==> config.mk <==
export PLATFORM = asap7
export DESIGN_NAME = read_responder
export DESIGN_NICKNAME = d
export VERILOG_FILES = /design/src/rtl/read_responder.sv
export SDC_FILE = /design/constraint.sdc
export NUM_CORES = 1
export LEC_CHECK = 0
export BUFFER_PORTS_ARGS = -buffer_cell BUFx2_ASAP7_75t_R
export CORE_MARGIN = 2
export CORE_UTILIZATION = 38
export CORNER = TC
export CTS_CLUSTER_DIAMETER = 10
export DETAILED_ROUTE_END_ITERATION = 8
export PLACE_DENSITY_LB_ADDON = 0.3
export SLEW_MARGIN = 20
export SYNTH_ARGS = -nofsm -noshare
export SYNTH_HDL_FRONTEND = slang
export SYNTH_SLANG_ARGS = --single-unit
==> constraint.sdc <==
# times in ps, capacitances in fF
create_clock -name clk -period 455 [get_ports clk]
set_input_delay 68.25 -clock clk [delete_from_list [all_inputs] [get_ports clk]]
set_output_delay 68.25 -clock clk [all_outputs]
set_load 5 [all_outputs]
==> src/rtl/read_responder.sv <==
// Read target for the one-hot read initiator: captures an address on rd, holds ws for wait_cfg cycles, then returns mem[addr].
// Latency: data valid (rvalid) in cycle wait_cfg+1 after the edge that first samples rd in IDLE; rd_count/err update one edge after ds/rd drop.
// Backpressure: ws high stalls the initiator; completion requires a ds pulse with rd low, otherwise err is raised.
//
// Ports:
//   clk, rstn            clock and async active-low reset
//   rd, ds, addr,        initiator handshake: read strobe, done pulse, read address,
//   wait_cfg             and number of wait states for the read being started
//   ws, rdata, rvalid    wait flag, read data, read-data valid
//   we, waddr, wdata     array write port (accepted in any state)
//   err, err_clr         sticky protocol-error flag and its synchronous clear
//   rd_count             completed-read counter, wraps at 256
module read_responder #(
    parameter int ADDR_W = 4,
    parameter int DATA_W = 8,
    parameter int WAIT_W = 3
) (
    input  logic              clk,
    input  logic              rstn,
    input  logic              rd,
    input  logic              ds,
    input  logic [ADDR_W-1:0] addr,
    input  logic [WAIT_W-1:0] wait_cfg,
    output logic              ws,
    output logic [DATA_W-1:0] rdata,
    output logic              rvalid,
    input  logic              we,
    input  logic [ADDR_W-1:0] waddr,
    input  logic [DATA_W-1:0] wdata,
    output logic              err,
    input  logic              err_clr,
    output logic [7:0]        rd_count
);

    localparam int DEPTH = 1 << ADDR_W;

    typedef enum logic {
        IDLE = 1'b0,
        BUSY = 1'b1
    } state_t;

    state_t            state;
    logic [WAIT_W-1:0] cnt;
    logic [ADDR_W-1:0] addr_q;
    logic [DATA_W-1:0] mem [DEPTH];
    logic              err_set;

    // Any exit from BUSY other than ds with the wait count exhausted is a
    // protocol error: either an abort (ds low) or a premature done.
    assign err_set = (state == BUSY) && !rd && !(ds && (cnt == '0));

    // Outputs decode registered state only, so the initiator never sees a
    // combinational path from its own strobes back to ws.
    assign ws     = (state == BUSY) && (cnt != '0);
    assign rvalid = (state == BUSY) && (cnt == '0);

    // Register array. rdata is loaded in the other block from the pre-edge
    // contents, which gives read-before-write on a same-edge collision.
    always_ff @(posedge clk or negedge rstn) begin
        if (!rstn) begin
            for (int i = 0; i < DEPTH; i++) begin
                mem[i] <= '0;
            end
        end else if (we) begin
            mem[waddr] <= wdata;
        end
    end

    always_ff @(posedge clk or negedge rstn) begin
        if (!rstn) begin
            state    <= IDLE;
            cnt      <= '0;
            addr_q   <= '0;
            rdata    <= '0;
            err      <= 1'b0;
            rd_count <= '0;
        end else begin
            if (err_set) begin
                err <= 1'b1;
            end else if (err_clr) begin
                err <= 1'b0;
            end

            case (state)
                IDLE: begin
                    // ds while idle is deliberately ignored.
                    if (rd) begin
                        addr_q <= addr;
                        cnt    <= wait_cfg;
                        state  <= BUSY;
                        if (wait_cfg == '0) begin
                            rdata <= mem[addr];
                        end
                    end
                end
                BUSY: begin
                    if (rd) begin
                        // The initiator toggles between its READ and DELAY
                        // states while rd stays high; the count runs anyway.
                        if (cnt != '0) begin
                            cnt <= cnt - WAIT_W'(1);
                            if (cnt == WAIT_W'(1)) begin
                                rdata <= mem[addr_q];
                            end
                        end
                    end else begin
                        state <= IDLE;
                        if (ds && (cnt == '0)) begin
                            rd_count <= rd_count + 8'd1;
                        end
                    end
                end
                default: state <= IDLE;
            endcase
        end
    end

endmodule
* After elaboration in Yosys (flattened, before gate mapping)
Cells that the tools add are included.
Widths: inputs -> output; s select.
** Storage, ports and cells
- Output and inout bits :: 19
- Logic and storage cells :: 77
- Input bits :: 25
- Flip-flop bits (word level) :: 153
** Cells by class
- $add $sub $neg :: 2
- Bitwise operators :: 5
- Mux-type cells :: 22
- Equality and inequality tests :: 6
- Reduce and logical (&&, ||, !) cells :: 16
- $lt $le $gt $ge :: 4
** Operators by type and width (count)
- $bwmux 128 :: 1
- $mux 8 :: 10
- $bmux 8 s4 :: 2
- $demux 8 s4 :: 1
- $pmux 8 s2 :: 1
- $ge 5x5->1 const B :: 3
- $not 4->5 :: 3
- $mux 3 :: 3
- $add 8x1->8 const B :: 1
- $logic_and 1x1->1 :: 6
- $logic_not 3->1 :: 2
- $ne 2x2->1 const B :: 3
- $pmux 3 s2 :: 1
- $reduce_and 3->1 :: 2
- $lt 5x1->1 const B :: 1
- $reduce_and 5->1 :: 1
- $ne 2x1->1 const B :: 2
- $eq 3x1->1 const B :: 1
- $mux 1 :: 3
- $reduce_bool 3->1 :: 1
- $sub 3x1->3 const B :: 1
- $logic_not 1->1 :: 2
- $not 1->1 :: 2
- $reduce_and 2->1 :: 1
- $reduce_bool 2->1 :: 1

* Logic depth before layout (Yosys ltp)
- Depth after elaboration :: 8
- Gate-level depth with buffers :: 8
- Gate-level depth less buffers :: 6

* Worst setup path before layout
No wires, ideal clock.
- Kind :: reg-to-reg
- Start point :: reg cnt[1]
- End point :: reg rd_count[7]
- Cell stages (with the launch flop) :: 7
- Clock period less this slack :: 308.6 ps
- Library setup time :: 28.0 ps
- Arrival :: 280.6 ps
- Setup slack :: 146.4 ps
- Data required time :: 427.0 ps
- Buffers on the path :: 0
- Cells stage by stage :: DFFASRHQNx1 > NAND3x2 > OR5x1 > OR4x1 > OR2x2 > OR3x1 > XNOR2x1
** Between the ends
- Cells in the longest elaborated chain, start to end :: 3
** Ends and longest elaborated chain
- from (decl) :: RTL line 43 : logic [WAIT_W-1:0] cnt;
- from (signal assigned) :: RTL line 89 : cnt <= wait_cfg;
- from (signal assigned) :: RTL line 101 : cnt <= cnt - WAIT_W'(1);
- $logic_not 3->1 :: RTL line 108 : if (ds && (cnt == '0)) begin
- $logic_and 1x1->1 :: RTL line 108
- $reduce_and 3->1 (no source line)
- to (signal assigned) :: RTL line 109 : rd_count <= rd_count + 8'd1;
- to (decl) :: RTL line 32 : output logic [7:0] rd_count
No other way between the ends.
A chain may end at the register's enable or synchronous reset.

* Worst setup path after layout
- Start point :: reg addr_q[1]
- End point :: reg rdata[6]
** Between the ends
- Cells in the longest elaborated chain, start to end :: 8
** Ends and longest elaborated chain
- from (decl) :: RTL line 44 : logic [ADDR_W-1:0] addr_q;
- from (signal assigned) :: RTL line 88 : addr_q <= addr;
- $not 4->5 (implied by the code) :: RTL line 103 : rdata <= mem[addr_q];
- $bmux 8 s4 :: RTL line 103
- $mux 8 (implied by the code) (2 in series) :: RTL line 103
- $mux 8 :: RTL line 102 : if (cnt == WAIT_W'(1)) begin
- $mux 8 :: RTL line 100 : if (cnt != '0) begin
- $mux 8 :: RTL line 97 : if (rd) begin
- $pmux 8 s2 :: RTL line 84 : case (state)
- to (signal assigned) :: RTL line 92 : rdata <= mem[addr];
- to (signal assigned) :: RTL line 103
- to (decl) :: RTL line 25 : output logic [DATA_W-1:0] rdata,
No other way between the ends. The select of a mux whose other input is x is not followed.

==> results.md <==
* Result of the run: finished clean
* Syn. warnings at 1
* First-pass GRT wire length at ~5200 um
* Total negative slack for setup checks at 0 ps
* All-Layer GR Usage at slightly below 8%
* Cell area power density at about 9400 nW/um^2
* Iteration count of the initial detailed-routing pass at 4
* Final-stage net count at 1195
* Leak Pwr at between 90 and 100 nW
* DR iter-0 viols at roughly 260
* Area enclosed by the die boundary at 525 um^2
* Share of layout cells above drive strength 1 at between 20 and 30%
* Placer Congestion at 0.587
* Clock slew seen by the registers of the worst setup and hold paths at around 16 ps
* I/O Buffers at 43
* Post-DR wirelength/cell at around 2.6 um
* Remaining max-slew budget at the tightest pin at between 30% and 40%
* Final Hold Viols at 0
* Area post-placement at 145 um^2
* Post-synthesis cell area at approximately 140 um^2
* Fillers at approximately 1800
* Slew at the pin closest to its max-slew limit at about 200 ps
* Clock buffers created by TritonCTS at 17
* Gates resized, CTS repair at 0
* Critical path capture point type: register
* Half-perimeter wire length after detailed placement at 2360 um
* Number of pins with negative max-slew slack in the final report at 0
* Area occupied by multi-input gates at between 60 and 70 um^2
* Final standard cell utilization of the core at between 40% and 50%
* Post-synthesis to final-layout area growth at 11.4%
* Grt total ovfl at 0
* Number of global-route vias before repair at 8497
* Synthesized instance count at about 1000
* Setup-violating endpoint count in the final report at 0
* Unrepaired setup endpoints after global routing: false
* Vertical die dimension at ~23 um
* Clk buf depth at 2
* Final Critical Period at roughly 380 ps
* Worst-Skew Late Latency at about 90 ps
* Total wire length after detailed routing at around 3500 um
* Via density per instance at between 7 and 8
* Leading cell types in the layout, fill and taps excluded: 153 x DFFASRHQNx1_ASAP7_75t_R, 153 x TIEHIx1_ASAP7_75t_R, 139 x AO21x1_ASAP7_75t_R
* I/O pin count at 44
* # H-tree levels at 4
* CTS tree: built
* Kind of critical path: reg2reg
* Hold-fix buffers, CTS at 2
* Category of the worst setup path launch point: register
* Clock skew after layout at 5.34 ps
* Initial core utilization at roughly 39%
* Synthesized area divided by synthesized cell count at 0.133 um^2
* Die extent in x at around 23 um
* Signal arrival time at the worst endpoint at around 460 ps
* Number of setup buffers added after CTS at 0
* Endpoint required time on the critical path at 534 ps
* Sequential-to-total area share from yosys stat at 42.7%
* Design Area, Final at 151 um^2
* Largest fanout on the critical path at 18
* Total of flip-flops plus latches after synthesis at ~150
* Number of vias after detailed routing at a little over 10000
* Path type of the worst min-delay path: in2reg
* # diodes at 0
* Area of all sequential standard cells at a little under 60 um^2
* Period Utilization, post-route at 84.2%
* DRC errors left at 0
* Fmax at roughly 2600 MHz
* Library cells used by synthesis at 29
* Library cell used as clock root buffer: BUFx4_ASAP7_75t_R
* Setup slack of the most critical reg-to-reg path at around 72 ps
* Number of maximum-capacitance constraint violations at 0
* Maximum vdd drop at about 2.6 mV
* Worst hold slack after final layout at around 7 ps
* Clk sinks at 153
* Std-Cell Rows at a little under 70
* Largest net degree at the start of global routing at between 150 and 200
* Antenna violation net count after detailed routing at 0
* Placeable core region at between 300 and 400 um^2
==> path summary, 6_finish.rpt <==
check | from | cells after the start | end
setup reg to reg | addr_q[1]$_DFFE_PN0P_ | 6 | rdata[6]$_DFFE_PN0P_
setup / recovery | addr_q[1]$_DFFE_PN0P_ | 6 | rdata[6]$_DFFE_PN0P_
max in group asynchronous | rstn | 4 | mem[85]$_DFFE_PN0P_
min in group asynchronous | rstn | 3 | mem[19]$_DFFE_PN0P_
hold / removal | err_clr | 3 | err$_DFFE_PN0P_
hold reg to reg | err$_DFFE_PN0P_ | 1 | err$_DFFE_PN0P_
==> cell usage after synthesis, drive strengths merged <==
| library cell | n | area [um^2] |
|---|---|---|
| AND2 | 76 | 6.65 |
| AND3 | 22 | 1.92 |
| AO32 | 8 | 0.933 |
| AOI221 | 8 | 1.63 |
| OR3 | 45 | 3.94 |
| OA211 | 73 | 8.51 |
| INV | 83 | 3.65 |
| TIEHI | 1 | 0.0437 |
| AND4 | 5 | 0.510 |
| NOR2 | 61 | 5.34 |
| AOI22 | 19 | 2.77 |
| OR4 | 4 | 0.408 |
| BUF | 80 | 5.92 |
| OR2 | 6 | 0.525 |
| DFFASRHQN | 153 | 58.0 |
| AOI21 | 6 | 0.700 |
| XNOR2 | 6 | 0.977 |
| AO21 | 139 | 12.2 |
| NAND3 | 1 | 0.292 |
| AO221 | 2 | 0.292 |
| OA21 | 77 | 7.86 |
| NAND2 | 135 | 11.8 |
| AND5 | 1 | 0.117 |
| OAI21 | 5 | 0.583 |
| OR5 | 2 | 0.233 |
==> critical path, stage by stage (launching register included) <==
cell and delay, ps:
DFFASRHQNx1_ASAP7_75t_R 114, INVx1_ASAP7_75t_R 68, OA211x2_ASAP7_75t_R 63, OR3x1_ASAP7_75t_R 30, OA211x2_ASAP7_75t_R 35, OR3x1_ASAP7_75t_R 27, OA211x2_ASAP7_75t_R 37
==> kinds of logic (layout without fill, tap and decap cells) <==
logic type                after synthesis  count (layout)  synth area share, %
AOI/OAI and AO/OA                     337             337                 26.1
xor gates and xnor gates                6               6                0.720
buffers and inverters                 163             174                 7.04
DFF                                   153             153                 42.7
other                                   1             153               0.0322
and+or+nand+nor                       358             358                 23.4
==> per-layer routing <==
layer	vias up	routed length, um	global-route usage (%)
M7	-	0	0
M6	0	0	0
M5	0	43	1.38
M4	39	339	2.00
M3	659	1640	14.7
M2	5939	1450	20.3
M1	3607	-	-
==> flip-flops by register name, indices dropped and copies added, names as in the netlist <==
signal / cells
mem: 128
cnt: 3
rdata: 8
err: 1
rd_count: 8
addr_q: 4
state: 1
==> stage by stage <==
stage	setup WS [ps]	cells	power [mW]
6_report	72.1	1319	1.43
5_1_grt	58.5	1319	1.47
4_1_cts	75.7	1315	1.43
3_5_place_dp	80.7	1283	1.06
3_3_place_gp	86.1	1283	1.06
2_1_floorplan	146	1170	0.978
==> cell type report <==
class | instances | area share [%]
clock buffers | 25 | 3.10
clock inverters | 5 | 0.251
inverters | 83 | 2.41
multi-input cells | 701 | 45.1
flip-flops and latches | 153 | 38.4
well taps | 138 | 2.66
tie cells | 153 | 4.43
repair buffers | 61 | 3.71
==> power breakdown <==
part | switching [mW] | internal (mW)
clock network | 0.151 | 0.213
registers | 0.102 | 0.483
logic | 0.226 | 0.252
total | 0.479 | 0.949
Power figures use the tool's default switching activity.
